[config.mk]
export PLATFORM = asap7
export DESIGN_NAME = uart_tx_arbiter
export DESIGN_NICKNAME = d
export VERILOG_FILES = /design/src/rtl/uart_tx_arbiter.sv
export SDC_FILE = /design/constraint.sdc
export NUM_CORES = 1
export LEC_CHECK = 0
export BUFFER_PORTS_ARGS = -buffer_cell BUFx2_ASAP7_75t_R
export CAP_MARGIN = 20
export CORE_MARGIN = 2.5
export CORE_UTILIZATION = 39
export CORNER = WC
export CTS_BUF_LIST = BUFx4_ASAP7_75t_R
export DETAILED_ROUTE_END_ITERATION = 12
export PLACE_DENSITY = 0.64
export REMOVE_ABC_BUFFERS = 1
export SETUP_SLACK_MARGIN = 50.0
export SLEW_MARGIN = 30
export SYNTH_ARGS = -nofsm -noshare
export SYNTH_HDL_FRONTEND = slang
export SYNTH_SLANG_ARGS = --single-unit
[constraint.sdc]
# times in ps, capacitances in fF
create_clock -name clk -period 750 [get_ports clk]
set_input_delay 37.5 -clock clk [delete_from_list [all_inputs] [get_ports clk]]
set_output_delay 37.5 -clock clk [all_outputs]
set_load 10 [all_outputs]
[src/rtl/uart_tx_arbiter.sv]
// Round-robin arbiter that shares one UART PISO transmitter between
// NUM_REQ byte requesters. It captures the winning byte and its parity mode,
// computes the parity bit, drives the PISO send/data/parity inputs, retires
// each frame on a PISO done rising edge, and aborts hung frames with a watchdog.
//
// Ports:
//   clk, reset        system clock, synchronous active-high reset
//   req_valid         per-requester byte pending (held until req_ready)
//   req_data          byte i at bits [8i+7:8i]
//   req_parity_type   mode i at bits [2i+1:2i]: 00/11 none, 01 odd, 10 even
//   req_ready         combinational one-hot accept strobe (IDLE only)
//   complete          one-hot, one-cycle frame-done strobe
//   grant_id          owner of the current frame
//   busy              high whenever the FSM is not IDLE
//   timeout_err       one-cycle pulse on watchdog abort
//   piso_send/piso_data/piso_parity_type/piso_parity_bit   PISO controls
//   piso_active/piso_done   PISO status, already synchronized to clk
module uart_tx_arbiter #(
    parameter int unsigned NUM_REQ     = 4,
    parameter int unsigned DATA_W      = 8,
    parameter int unsigned TIMEOUT_CYC = 4096
) (
    input  logic                        clk,
    input  logic                        reset,
    input  logic [NUM_REQ-1:0]          req_valid,
    input  logic [NUM_REQ*DATA_W-1:0]   req_data,
    input  logic [NUM_REQ*2-1:0]        req_parity_type,
    output logic [NUM_REQ-1:0]          req_ready,
    output logic [NUM_REQ-1:0]          complete,
    output logic [$clog2(NUM_REQ)-1:0]  grant_id,
    output logic                        busy,
    output logic                        timeout_err,
    output logic                        piso_send,
    output logic [DATA_W-1:0]           piso_data,
    output logic [1:0]                  piso_parity_type,
    output logic                        piso_parity_bit,
    input  logic                        piso_active,
    input  logic                        piso_done
);

    localparam int unsigned ID_W  = $clog2(NUM_REQ);
    localparam int unsigned CNT_W = $clog2(TIMEOUT_CYC);

    typedef enum logic [1:0] {
        S_IDLE      = 2'd0,
        S_SEND      = 2'd1,
        S_WAIT_DONE = 2'd2,
        S_RELEASE   = 2'd3
    } state_e;

    state_e              state_q, state_d;
    logic [ID_W-1:0]     ptr_q, ptr_d;
    logic [ID_W-1:0]     grant_q, grant_d;
    logic [DATA_W-1:0]   data_q, data_d;
    logic [1:0]          ptype_q, ptype_d;
    logic                pbit_q, pbit_d;
    logic                send_q, send_d;
    logic [NUM_REQ-1:0]  complete_q, complete_d;
    logic                busy_q, busy_d;
    logic                tout_q, tout_d;
    logic [CNT_W-1:0]    wdog_q, wdog_d;
    logic                done_prev_q;

    logic [DATA_W-1:0]   data_arr  [NUM_REQ];
    logic [1:0]          ptype_arr [NUM_REQ];
    logic                win_found;
    logic [ID_W-1:0]     win_id;
    logic                done_rise;
    int                  cand_sum;

    function automatic logic parity_of(input logic [DATA_W-1:0] d, input logic [1:0] t);
        case (t)
            2'b01:   return ~^d;
            2'b10:   return ^d;
            default: return 1'b0;
        endcase
    endfunction

    // Unpack the flat request buses into per-requester lanes.
    always_comb begin
        for (int i = 0; i < int'(NUM_REQ); i++) begin
            data_arr[i]  = req_data[i*int'(DATA_W) +: DATA_W];
            ptype_arr[i] = req_parity_type[i*2 +: 2];
        end
    end

    // First valid requester at or after the pointer, wrapping modulo NUM_REQ.
    always_comb begin
        win_found = 1'b0;
        win_id    = '0;
        cand_sum  = 0;
        for (int i = 0; i < int'(NUM_REQ); i++) begin
            cand_sum = int'(ptr_q) + i;
            if (cand_sum >= int'(NUM_REQ)) begin
                cand_sum = cand_sum - int'(NUM_REQ);
            end
            if (!win_found && req_valid[ID_W'(cand_sum)]) begin
                win_found = 1'b1;
                win_id    = ID_W'(cand_sum);
            end
        end
    end

    // Accept strobe is combinational so a requester sees it in its valid cycle.
    always_comb begin
        req_ready = '0;
        if (state_q == S_IDLE && win_found) begin
            req_ready[win_id] = 1'b1;
        end
    end

    assign done_rise = piso_done & ~done_prev_q;

    // Next-state and registered-output logic.
    always_comb begin
        state_d    = state_q;
        ptr_d      = ptr_q;
        grant_d    = grant_q;
        data_d     = data_q;
        ptype_d    = ptype_q;
        pbit_d     = pbit_q;
        send_d     = send_q;
        complete_d = '0;
        tout_d     = 1'b0;
        wdog_d     = wdog_q;

        case (state_q)
            S_IDLE: begin
                if (win_found) begin
                    grant_d = win_id;
                    data_d  = data_arr[win_id];
                    ptype_d = ptype_arr[win_id];
                    pbit_d  = parity_of(data_arr[win_id], ptype_arr[win_id]);
                    send_d  = 1'b1;
                    wdog_d  = '0;
                    state_d = S_SEND;
                end
            end
            S_SEND, S_WAIT_DONE: begin
                // A done edge wins over a coinciding watchdog expiry.
                if (state_q == S_WAIT_DONE && done_rise) begin
                    complete_d[grant_q] = 1'b1;
                    state_d             = S_RELEASE;
                end else if (wdog_q == CNT_W'(TIMEOUT_CYC - 1)) begin
                    tout_d  = 1'b1;
                    send_d  = 1'b0;
                    state_d = S_RELEASE;
                end else begin
                    wdog_d = wdog_q + 1'b1;
                    if (state_q == S_SEND && piso_active) begin
                        send_d  = 1'b0;
                        state_d = S_WAIT_DONE;
                    end
                end
            end
            S_RELEASE: begin
                // Hold off the next frame until the PISO has gone idle.
                if (!piso_active) begin
                    ptr_d   = (grant_q == ID_W'(NUM_REQ - 1)) ? '0 : grant_q + 1'b1;
                    state_d = S_IDLE;
                end
            end
            default: state_d = S_IDLE;
        endcase

        busy_d = (state_d != S_IDLE);
    end

    // State and output registers.
    always_ff @(posedge clk) begin
        if (reset) begin
            state_q     <= S_IDLE;
            ptr_q       <= '0;
            grant_q     <= '0;
            data_q      <= '0;
            ptype_q     <= '0;
            pbit_q      <= 1'b0;
            send_q      <= 1'b0;
            complete_q  <= '0;
            busy_q      <= 1'b0;
            tout_q      <= 1'b0;
            wdog_q      <= '0;
            done_prev_q <= 1'b0;
        end else begin
            state_q     <= state_d;
            ptr_q       <= ptr_d;
            grant_q     <= grant_d;
            data_q      <= data_d;
            ptype_q     <= ptype_d;
            pbit_q      <= pbit_d;
            send_q      <= send_d;
            complete_q  <= complete_d;
            busy_q      <= busy_d;
            tout_q      <= tout_d;
            wdog_q      <= wdog_d;
            done_prev_q <= piso_done;
        end
    end

    assign complete         = complete_q;
    assign grant_id         = grant_q;
    assign busy             = busy_q;
    assign timeout_err      = tout_q;
    assign piso_send        = send_q;
    assign piso_data        = data_q;
    assign piso_parity_type = ptype_q;
    assign piso_parity_bit  = pbit_q;

endmodule

# Word level (Yosys, flattened, before mapping)
# Index checks and enable logic that the tools add are counted.
[classes]
mux = 53
add_sub_neg = 9
n_bitwise = 6
n_lt_le_gt_ge = 13
n_reduce_logical = 23
n_eq_ne = 11
[ops]
columns = ["cell", "count"]
rows = [
  ["$mux 12", 3],
  ["$mux 2", 16],
  ["$pmux 12 s2", 1],
  ["$mux 1", 19],
  ["$bmux 8 s2", 1],
  ["$lt 2x4->1 const B", 4],
  ["$mux 8", 2],
  ["$add 12x1->12 const B", 1],
  ["$eq 12x12->1 const B", 1],
  ["$ge 3x3->1 const B", 4],
  ["$bmux 1 s2", 4],
  ["$eq 2x2->1 const B", 4],
  ["$logic_and 1x1->1", 8],
  ["$reduce_and 4->1", 2],
  ["$reduce_xnor 8->1", 1],
  ["$reduce_xor 8->1", 1],
  ["$sub 2x1->2 const B", 4],
  ["$add 2x2->3 const B", 2],
  ["$lt 2x3->1 const B", 2],
  ["$ne 2x2->1 const B", 3],
  ["$pmux 2 s3", 1],
  ["$reduce_or 3->1", 2],
  ["$bmux 2 s2", 1],
  ["$demux 1 s2", 2],
  ["other kinds (16)", 26],
]
[word_totals]
register_bits = 37
elab_cells = 127
out_inout_bits = 24

# Logic depth before layout (Yosys ltp)
# Gate-level depths: netlist of the first run.
[logic_depth]
depth_word = 21
ltp_mapped = 12

# Worst setup path before layout of the first run
# OpenSTA, ideal clock, no wires.
[synth_path]
kind = "flip-flop to flip-flop"
from = "register ptr_q[1]"
to = "register pbit_q (netlist: piso_parity_bit)"
path_stages_with_launch = 13
slack_ps = 135.3
setup_time_ps = 28.8
arrival_ps = 585.8
cell_sequence = "DFFHQNx1 -> OAI21x1 -> AO221x1 -> BUFx2 -> OAI21x1 -> BUFx2 -> BUFx3 -> AOI211x1 -> OA211x2 -> OA211x2 -> AO211x2 -> AOI21x1 -> OA31x2"
[synth_between]
elab_chain_cells = 21
[synth_rtl]
columns = ["element", "line_no", "source"]
rows = [
  ["start, declared", "52", "logic [ID_W-1:0] ptr_q, ptr_d;"],
  ["start signal, assigned", "186", "ptr_q <= ptr_d;"],
  ["parallel branches: the longest is 21 deep, another holds $add 2x1->3", "n/a", ""],
  ["end signal, assigned", "190", "pbit_q <= pbit_d;"],
  ["end, declared", "56", "logic pbit_q, pbit_d;"],
]
# Several ways; the timed one is not identified. The select of a mux whose other input is x is not followed.
# A chain may end at the register's enable or synchronous reset.

# Worst setup path after layout of the first run
[layout_path]
from = "register wdog_q[1]"
to = "register wdog_q[1]"
[layout_between]
elab_chain_cells = 4
[layout_rtl]
columns = ["element", "line_no", "source"]
rows = [
  ["start, declared", "61", "logic [CNT_W-1:0] wdog_q, wdog_d;"],
  ["start signal, assigned", "195", "wdog_q <= wdog_d;"],
  ["$add 12x1->12", "149", "wdog_d = wdog_q + 1'b1;"],
  ["$mux 12", "144", "end else if (wdog_q == CNT_W'(TIMEOUT_CYC - 1)) begin"],
  ["$mux 12", "141", "if (state_q == S_WAIT_DONE && done_rise) begin"],
  ["$pmux 12 s2", "127", "case (state_q)"],
]
# Parallel ways exist; a longest one is shown, timed or not. The select of a mux whose other input is x is not followed.

==> summary by stage, run 1 <==
Status
The run finished with clean final reports.

Timing
The number of hold violations in the final report came to 0. Setup repair after global routing left no endpoint under its margin. Clock skew on the completed layout was measured at 6.11 ps. The actual transition at the worst max-transition pin is 158 ps. The upper clock frequency limit is 1520 MHz. On the final layout, the worst hold slack is 4.84 ps. Setup violations remaining at the end of the flow were counted as 0.

The count of final max-slew check failures was 0. The worst path needs 658 ps of the cycle, external delays included. The aggregate negative setup slack is 0 ps. Measured against its own limit, the worst slew margin works out to 50.5%. Of the available clock period, the critical path in the final layout requires 87.7%.

Placement
Once detailed placement completed, the half-perimeter wirelength came to 766 um. Once placement finished, the instance area stood at 48.5 um2. The number of cells after detailed placement is 451. The count of buffers from port buffering is 71. The global placement routability congestion is 0.530.

Yosys
The share of flip-flops with an asynchronous set or reset is 0%. For this run, the number of Yosys warnings is 1. Synthesis instantiated 26 different standard cells from the library. Ranked by total cell area, the synthesized netlist is headed by DFFHQNx1, AO211x2, OA211x2, AOI211x1, BUFx2.

Counting every instance in the synthesized netlist gives 333. The synthesized cell area is 43.1 um2. The share of the Yosys chip area taken by registers is 25.0%. Ranked by instance count, the synthesized netlist is headed by OA211x2, INVx1, DFFHQNx1.

The most common cell in the netlist is OA211x2. The area share of the leading cell type in the synthesized netlist is 25.0%. The per-instance average area after synthesis is 0.129 um2.

The synthesized design contains 37 register bits. The dominant cell type by area after synthesis is DFFHQNx1. The predominant post-synthesis flop cell is DFFHQNx1.

Clock tree
The level count of the clock H-tree is 2. After clock tree synthesis, the clock-pin slew on the worst setup and hold paths is 34 ps. The number of clock buffers added by TritonCTS is 5.

The TritonCTS clock tree is built. The number of sinks driven by the clock tree is 37. The clock latency on the worst-skew pair is 81 ps. In this run, post-CTS repair resized a total of 0 instances. The buffer cell driving the clock tree root is BUFx4. No sink is reached through more buffers than the 2 on the longest clock path.

Setup path
The signal on the critical path passes through OR4x1 -> OR3x1 -> OR3x1 -> OR4x1 -> NOR2x2 -> AOI21x1 -> NAND2x2 -> OAI21x1 -> OA211x2. The length in cells of the worst reg-to-reg path is 9. For this run, the slowest stage of the critical path takes 113 ps.

The maximum fanout encountered on the critical timing path is 12. The worst register-to-register path begins at wdog_q[1]. The sort of element at the end of the critical path is a flip-flop.

The start point of the critical path is wdog_q[1]. The slowest stage of the critical path is the DFFHQNx1 cell. The arrival time of data at the critical path endpoint is 737 ps. The endpoint identified for the worst register-to-register timing path is wdog_q[1]. The critical path class is flip-flop to flip-flop.

The setup slack of the worst register-to-register path is 92 ps. At the worst endpoint, the required time is 830 ps. In this run the worst setup path terminates at wdog_q[1]. The worst setup path is launched from a flip-flop.

Routing
The via density per instance is 6.87. The detailed router finished its first iteration with 82 violations. The detailed-route wire length per cell is 2.02 um. The sum of routed wire length over all layers is 935 um. The first-pass iteration count of the detailed router is 3.

The count of nets left with antenna violations after detail routing is 0. In the routed design, unresolved DRC markers number 0. The detailed router placed 3176 vias in this run.

Floorplan
The chip height is 15.5 um. The placeable core region is 107 um2. The total I/O pin count is 72.

The cell row count is 38. The initial utilization of the core area, before any placement, comes to 40.1%. The horizontal die dimension is 15.5 um. The floorplan step defined a die boundary enclosing 241 um2.

Cells and area
The sequential cells in the finished layout cover a total of 10.8 um2. Relative to the synthesized area, the layout overhead comes to 15.0%. The final standard cell area without fillers is 49.6 um2. The footprint of the multi-input gates is 27.6 um2. The count of fill cells added during filler insertion is 550.

The repair_antennas step left the layout with diodes totalling 0. The net count reported at finish is 433. The fraction of layout instances using a drive strength above 1 is 51.0%.

After the flow finishes, the layout carries non-filler instances totaling 462.

Power and ir drop
Dividing total power by cell area gives a power density of 2900 nW/um2. The total power after layout is 144 uW. In this run the power spent charging and discharging nets is 54.6 uW. Cell internal power was estimated by the tool at 88.8 uW.

Combinational logic burns 45.0% of the power. VDD sags by at most 0.00126 V. Per report_power, the sequential group accounts for 36.5% of the total. The analysis attributes to cell leakage a power of 0.536 uW. The clock network is responsible for 18.5% of the overall power. The fraction of power spent switching nets is 37.9%.

Job
Max-cap violations in this run came to 0.

GRT
Global routing used 4.60% of the available tracks across all layers. The number of global-route vias before repair is 3022. After global routing the overflow that remains totals 0. The first-pass GRT wire length is 1480 um. Entering global routing, the biggest net connects 25 pins.

Worst hold path
The type of the tightest min-delay check is input pin to flip-flop.
[critical path, delay by kind of cell, from the launching register on]
| kind | cells | cell delay, ps |
|---|---|---|
| AND/OR/NAND/NOR | 6 | 405 |
| AO/OA/AOI/OAI | 3 | 136 |
| flip-flops | 1 | 113 |
[flip-flops by register name, summed over array words and instances (netlist names), 2 cells and up]
name / cells
piso_data: 8
wdog_q: 12
grant_id: 2
state_q: 2
complete: 4
ptr_q: 2
piso_parity_type: 2
[power by group through the flow]
stage | sequential, uW | combinational [uW] | clock, uW
after detailed placement | 54.4 | 64.5 | 0
after CTS | 52.5 | 64.7 | 27.1
final | 52.6 | 64.7 | 26.6
after floorplan | 54.4 | 50.4 | 0
after global placement | 54.4 | 63.4 | 0
after global routing | 52.7 | 67.9 | 28.8
[cell type report]
class                      instances  area share (%)
multi-input combinational        217            55.7
sequential                        37            21.8
timing repair buffer              84            13.1
tap                               76            4.47
inverter                          40            3.53
clock buffer                       5            1.03
clock inverter                     3           0.441
[cells in the final DEF (no fill, tap or decap), types with 4 or more instances in the layout]
cell type,Yosys,layout
DFFHQNx1,37,37
BUFx2,36,77
OA211x2,46,46
OA21x2,13,13
OAI21x1,10,10
NAND2x1,13,13
INVx1,40,40
BUFx4,0,5
AND2x2,9,9
AOI211x1,17,17
AND3x1,12,12
OR4x1,9,9
AOI21x1,11,11
OR3x1,12,12
AO211x2,30,30
AO21x1,23,23
BUFx6f,1,4
[layer usage]
metal | vias up | wire [um] | track usage (%)
M7 | - | 0 | 0
M6 | 0 | 0 | 0
M5 | 0 | 36 | 1.34
M4 | 34 | 139 | 3.56
M3 | 143 | 407 | 8.37
M2 | 1682 | 351 | 9.30
M1 | 1317 | - | -
[worst min path at each step]
stage	from	to	slack [ps]	depth (start not counted)
after floorplan	reset	wdog_q[2]	29	1
after detailed placement	piso_done	done_prev_q	81	2
after CTS	reset	wdog_q[8]	5	2
after global placement	piso_done	done_prev_q	80	2
final	reset	wdog_q[6]	5	2
after global routing	reset	wdog_q[9]	6	2
[what timing repair did]
action | CTS | global route
hold buffers | 1 | 0
hold endpoints to repair | 1 | 0
setup buffers | 0 | 0
[logic make-up (layout without fill, tap and decap cells)]
group | Yosys count | after routing | share of synthesized area, %
flops | 37 | 37 | 25.0
compound gates | 153 | 153 | 50.2
simple gates | 62 | 62 | 13.2
buf+inv | 79 | 132 | 10.9
xor+xnor | 2 | 2 | 0.744
[stage by stage]
stage                     utilization (%)  setup slack [ps]
after floorplan                         -             -27.2
after global placement               44.7               106
after detailed placement             45.1              96.9
after CTS                            45.9              95.0
after global routing                 46.1              69.6
final                                46.1              92.3
Power figures use the tool's default switching activity.
==> run 2, diff against run 1 <==
CORE_UTILIZATION = 55   (was 39)
PLACE_DENSITY = 0.83   (was 0.64)
==> run 2 against run 1 <==
Compared with the run above:
- sequential share of layout area about the same
- critical path depth unchanged
- largest cell class unchanged
- combinational power increased by 0.9%
==> summary by stage, run 2 (synthesis results as in run 1) <==
Routing
The sum of routed wire length over all layers is 927 um (-0.86%). The initial DRC count is 71 (-13%). The residual DRC count is 0 (unchanged).

The sum of routed wire segments on M2 was 298 um (-15%). The via density per instance is 7.09 (+3.1%). The count of nets left with antenna violations after detail routing is 0 (unchanged). The routed length on M4 is 147 um (+5.8%). The routed length on M3 was 440 um (+8.1%). The detailed-route wire length per cell came to 2.04 um (+0.89%). The number of vias in the routed layout is 3219 (+1.4%).

The first-pass iteration count of the detailed router is 4 (+1).

Cells and area
The most flop-heavy register is wdog_q. The count of fill cells added during filler insertion is 378 (-31%). The library cell used most frequently in the layout, excluding fill and tap cells, is BUFx2. The net count reported at finish is 437 (+0.92%). Relative to the synthesized area, the layout overhead comes to 14.8%. The top cell types in the final layout, fill and taps aside, are BUFx2, OA211x2, INVx1, DFFHQNx1, AO211x2. The fraction of layout instances using a drive strength above 1 came to 51.5% (+0.50 points). The final cell count without fillers is 454 (-1.7%). The number of diodes added for antenna fixing came to 0 (unchanged). The number of flip-flops under the largest register name is 12 (unchanged).

Clock tree
The number of buffers created by CTS is 5 (unchanged). The clock-pin transition on the worst setup and hold timing paths was 35 ps (about the same). TritonCTS built the clock tree. The number of buffers inserted to repair setup after CTS was 0 (unchanged). The buffer cell driving the clock tree root is BUFx4. The post-cts resize count is 0 (unchanged).

The maximum clock insertion buffer count is 2 (unchanged). The clock latency on the worst-skew pair came to 80 ps (about the same). The number of sinks driven by the clock tree is 37 (unchanged). The count of hold buffers inserted by post-cts repair was 1 (unchanged). The level count of the clock H-tree is 2 (unchanged).

Timing
The final period demand of the worst path is 660 ps (+2.01 ps). The upper clock frequency limit was 1520 MHz (-0.31%). The actual transition at the worst max-transition pin is 158 ps (-0.490 ps). The worst max-slew margin expressed relative to the limit is 50.6% (+0.15 points). The share of the clock period used by the worst path after layout is 88.0% (+0.27 points). The count of final max-slew check failures is 0 (unchanged). The final setup violation count is 0 (unchanged). The number of hold violations in the final report is 0 (unchanged).

The worst clock skew is 4.82 ps (-1.29 ps). Setup repair after global routing left no endpoint under its margin. The aggregate negative setup slack is 0 ps (unchanged).

Floorplan
The total I/O pin count is 72 (unchanged). The total die area was 192 um2 (-20%). The horizontal die dimension is 13.9 um (-11%). The placeable core region is 76.0 um2 (-29%). The cell row count was 32 (-16%).

The effective utilization at floorplan was 56.7% (+17 points). The chip height is 13.9 um (-11%).

GRT
The maximum number of pins on one net before global-route repair is 25 (unchanged). The total global routing track utilization is 5.69% (+1.1 points). The number of global-route vias before repair was 3056 (+1.1%).

The total congestion overflow after global routing came to 0 (unchanged). The first-pass GRT wire length was 1460 um (-1.6%).

Setup path
The setup slack of the worst register-to-register path is 90 ps (-2 ps). The worst flop-to-flop path startpoint is wdog_q[1]. The maximum fanout encountered on the critical timing path was 12 (unchanged). The worst register-to-register path ends at wdog_q[1]. The sort of element at the end of the critical path is a flip-flop. The arrival time of data at the critical path endpoint is 739 ps (about the same). The startpoint type of the worst setup path is a flip-flop. The length in cells of the worst reg-to-reg path is 9 (unchanged). The critical path class is flip-flop to flip-flop. The critical path data required time came to 829 ps (about the same).

Power and ir drop
The worst-case vdd ir drop was 0.000848 V (-33%). The standby leakage power is 0.540 uW (+0.66%). The power density over the cells is 2910 nW/um2 (+0.30%).

Placement
The count of buffers from port buffering is 71 (unchanged). The number of cells after detailed placement is 443 (-1.8%). The half-perimeter wire length of the detailed placement result was 767 um (+0.16%). The global placement routability congestion came to 0.543 (+2.4%).

Status
The run finished with clean final reports.

Worst hold path
In this run the most critical hold path is launched from reset. The type of the tightest min-delay check is input pin to flip-flop. The sink of the worst hold path is wdog_q[8]. The cell count of the worst hold path is 2 (unchanged).

Job
The max-capacitance violation count is 0 (unchanged).
run 2: cell count changes in the layout (fill, tap and decap cells not counted), sizes merged:
cell | previous run | this run
BUF | 89 | 93
run 2: power breakdown:
| part | leakage (uW) | internal, uW | switching, uW |
|---|---|---|---|
| Combinational | 0.429 | 27.8 | 37.0 |
| Sequential | 0.0994 | 50.5 | 1.96 |
| Clock | 0.0111 | 10.5 | 15.7 |
run 2: per-stage QoR:
step | hold WS, ps | total power (uW) | worst slack, ps | area, um2 | util, %
final | 4.85 | 144 | 90.3 | 49.5 | 65.1
after global routing | 2.94 | 149 | 64.5 | 49.5 | 65.1
after CTS | 4.58 | 144 | 92.1 | 49.3 | 64.8
after detailed placement | 79.9 | 119 | 97.9 | 48.5 | 63.8
after global placement | 79.5 | 118 | 107 | 47.8 | 62.9
after floorplan | 28.8 | 105 | -27.2 | 40.2 | -
run 2: final cells by class:
| type | instances | area, um2 | share of cell area, % |
|---|---|---|---|
| Multi-Input combinational cell | 217 | 27.6 | 55.8 |
| Sequential cell | 37 | 10.8 | 21.8 |
| Timing Repair Buffer | 88 | 6.75 | 13.6 |
| Tap cell | 64 | 1.87 | 3.77 |
| Inverter | 40 | 1.75 | 3.53 |
| Clock buffer | 5 | 0.510 | 1.03 |
| Clock inverter | 3 | 0.204 | 0.412 |
run 2: worst max-delay path by stage:
stage / slack [ps] / endpoint / cells past startpoint / from
after floorplan: -27 / piso_parity_bit / 8 / ptr_q[0]
after global placement: 107 / wdog_q[1] / 9 / wdog_q[1]
after detailed placement: 98 / wdog_q[1] / 9 / wdog_q[1]
after CTS: 92 / wdog_q[1] / 9 / wdog_q[1]
after global routing: 65 / wdog_q[1] / 9 / wdog_q[1]
final: 90 / wdog_q[1] / 9 / wdog_q[1]
run 2: critical path: stages (launching register included):
cell,delay (ps)
DFFHQNx1,114
OR4x1,89
OR3x1,70
OR3x1,74
OR4x1,80
NOR2x2,29
AOI21x1,58
NAND2x2,63
OAI21x1,22
OA211x2,57
run 2: layer usage:
| layer | GRT usage [%] | part of all wire, % |
|---|---|---|
| M4 | 4.17 | 16 |
| M6 | 0 | 0 |
| M3 | 11.4 | 47 |
| M2 | 10.5 | 32 |
| M5 | 1.72 | 4.3 |
| M7 | 0 | 0 |
==> run 3, diff against run 2 <==
MAX_ROUTING_LAYER = M5   (was unset)
==> run 3 against run 2 <==
Compared with the run above:
- die area unchanged
- clock skew down 0.11 ps
- core utilization fell by 0.25 points
- clock power about the same
- routed wire length is 0.43% lower
- non-clock buffer count shrank 2
- sequential share of layout area grew 0.084 points
- final cell count down 0.44%
- maximum frequency barely moved
- critical path depth stayed put
- global-route usage grew 1.8 points
- critical endpoint unchanged
- largest cell class unchanged
==> summary by stage, run 3 (synthesis results as in run 1) <==
Setup path
The arrival time of data at the critical path endpoint is 738 ps (about the same). The slowest stage of the critical path is the DFFHQNx1 cell. The worst setup path is launched from a flip-flop. The critical path class is flip-flop to flip-flop. The critical path goes through OR4x1 -> OR3x1 -> OR3x1 -> OR4x1 -> NOR2x2 -> AOI21x1 -> NAND2x2 -> OAI21x1 -> OA211x2.

The peak per-stage delay on the critical path is 113 ps (about the same). The worst setup path is captured at a flip-flop. The critical path data required time is 829 ps (about the same). The maximum fanout encountered on the critical timing path is 12 (unchanged).

Floorplan
The placeable core region is 76.0 um2 (unchanged). The horizontal die dimension is 13.9 um (unchanged). The effective utilization at floorplan was 56.7% (unchanged).

The total I/O pin count was 72 (unchanged). The chip height is 13.9 um (unchanged). The cell row count is 32 (unchanged). The total die area is 192 um2 (unchanged).

GRT
The first-pass GRT wire length is 1480 um (+1.9%). The total global routing track utilization is 7.47% (+1.8 points). The maximum number of pins on one net before global-route repair was 25 (unchanged).

The number of global-route vias before repair is 3152 (+3.1%). The total congestion overflow after global routing was 0 (unchanged).

Placement
The placed standard-cell area is 48.5 um2 (unchanged). The count of buffers from port buffering is 71 (unchanged). The number of cells after detailed placement is 443 (unchanged). The half-perimeter wire length of the detailed placement result is 767 um (about the same).

The global placement routability congestion was 0.568 (+4.7%).

Clock tree
The number of buffers created by CTS is 5 (unchanged). TritonCTS built the clock tree. The cell sitting at the root of the clock tree is a BUFx4. The clock-pin transition on the worst setup and hold timing paths is 36 ps (about the same). The number of sinks driven by the clock tree is 37 (unchanged). The clock latency on the worst-skew pair is 80 ps (about the same). The level count of the clock H-tree is 2 (unchanged).

The maximum clock insertion buffer count came to 2 (unchanged).

Routing
The via density per instance is 7.10 (+0.19%). The initial DRC count is 100 (+41%). The residual DRC count is 0 (unchanged). The number of vias in the routed layout came to 3211 (-0.25%). The first-pass iteration count of the detailed router is 4 (unchanged). The detailed-route wire length per cell is 2.04 um (about the same).

The count of nets left with antenna violations after detail routing is 0 (unchanged). The sum of routed wire length over all layers is 923 um (-0.43%).

Cells and area
The count of fill cells added during filler insertion was 378 (unchanged). The number of flip-flops under the largest register name is 12 (unchanged). The net count reported at finish is 435 (-0.46%). The most flop-heavy register is wdog_q. The footprint of the multi-input gates is 27.6 um2 (unchanged).

The final standard cell area without fillers is 49.3 um2 (-0.38%). The final cell count without fillers was 452 (-0.44%). The number of diodes added for antenna fixing is 0 (unchanged). The signed area change from the synthesized netlist to the final layout is 14.4%. The leading cell type in the layout, fill and taps excluded is BUFx2. The area occupied by registers came to 10.8 um2 (unchanged). The fraction of layout instances using a drive strength above 1 is 51.5% (about the same). In the layout the commonest cells are BUFx2, OA211x2, INVx1, DFFHQNx1, AO211x2.

Power and ir drop
The standby leakage power is 0.537 uW (-0.55%). The power density over the cells is 2920 nW/um2 (+0.43%). The worst-case vdd ir drop is 0.000875 V (+3.2%).

Timing
The final period demand of the worst path is 659 ps (-0.612 ps). The worst clock skew is 4.71 ps (-0.111 ps). The actual transition at the worst max-transition pin is 158 ps (+0.109 ps). The share of the clock period used by the worst path after layout is 87.9% (about the same). The final setup violation count was 0 (unchanged).

Setup repair after global routing left no endpoint under its margin. The final hold slack was 5.18 ps (+0.326 ps). The count of final max-slew check failures was 0 (unchanged). The upper clock frequency limit is 1520 MHz (about the same). The aggregate negative setup slack was 0 ps (unchanged). The worst max-slew margin expressed relative to the limit was 50.6% (about the same). The number of hold violations in the final report is 0 (unchanged).

Job
The max-capacitance violation count is 0 (unchanged).

Worst hold path
The type of the tightest min-delay check is input pin to flip-flop.

Status
The run finished with clean final reports.
run 3: changes by cell type in the layout (fill, tap and decap cells not counted):
cell | before | now
INVx4 | 1 | 0
BUFx4f | 2 | 1
INVx3 | 0 | 2
BUFx3 | 7 | 6
INVx1 | 40 | 39
run 3: worst paths after layout:
| check | from | endpoint | slack, ps | cells past startpoint |
|---|---|---|---|---|
| setup / recovery | wdog_q[1] | wdog_q[1] | 91 | 9 |
| hold / removal | reset | wdog_q[2] | 5 | 2 |
| hold reg to reg | grant_id[1] | complete[0] | 101 | 1 |
| setup reg to reg | wdog_q[1] | wdog_q[1] | 91 | 9 |
run 3: what timing repair did:
action / 4_1_cts / 5_1_grt
setup endpoints to repair: 0 / 0
hold endpoints to repair: 1 / 0
setup buffers: 0 / 0
hold buffers: 1 / 0
gates resized for setup: 0 / 0
run 3: layout make-up:
class | count | area share, %
Tap cell | 64 | 3.78
Multi-Input combinational cell | 217 | 56.0
Clock inverter | 3 | 0.414
Timing Repair Buffer | 86 | 13.3
Sequential cell | 37 | 21.9
Clock buffer | 5 | 1.03
Inverter | 40 | 3.58
run 3: critical path, delay by kind of cell (launching register included):
family          cells  cell delay, ps
simple gates        6             406
compound gates      3             136
flops               1             113
run 3: layer usage:
layer	track usage, %	up-vias	routed length (um)
M1	-	1321	-
M2	10.5	1688	295
M3	11.4	165	437
M4	4.51	37	148
M5	1.72	0	42
M6	-	0	0
M7	-	-	0
run 3: stage by stage:
step | util (%) | power, uW | setup slack, ps
final | 64.8 | 144 | 90.9
after floorplan | - | 105 | -27.2
after detailed placement | 63.8 | 120 | 97.8
after global placement | 62.9 | 118 | 107
after CTS | 64.8 | 145 | 93.6
after global routing | 64.8 | 149 | 66.7
run 3: power by group:
part	internal, uW	leakage, uW	switching, uW	total [uW]
Combinational	27.7	0.426	37.0	65.1
Sequential	50.5	0.0994	1.91	52.5
Clock	10.6	0.0111	15.8	26.4
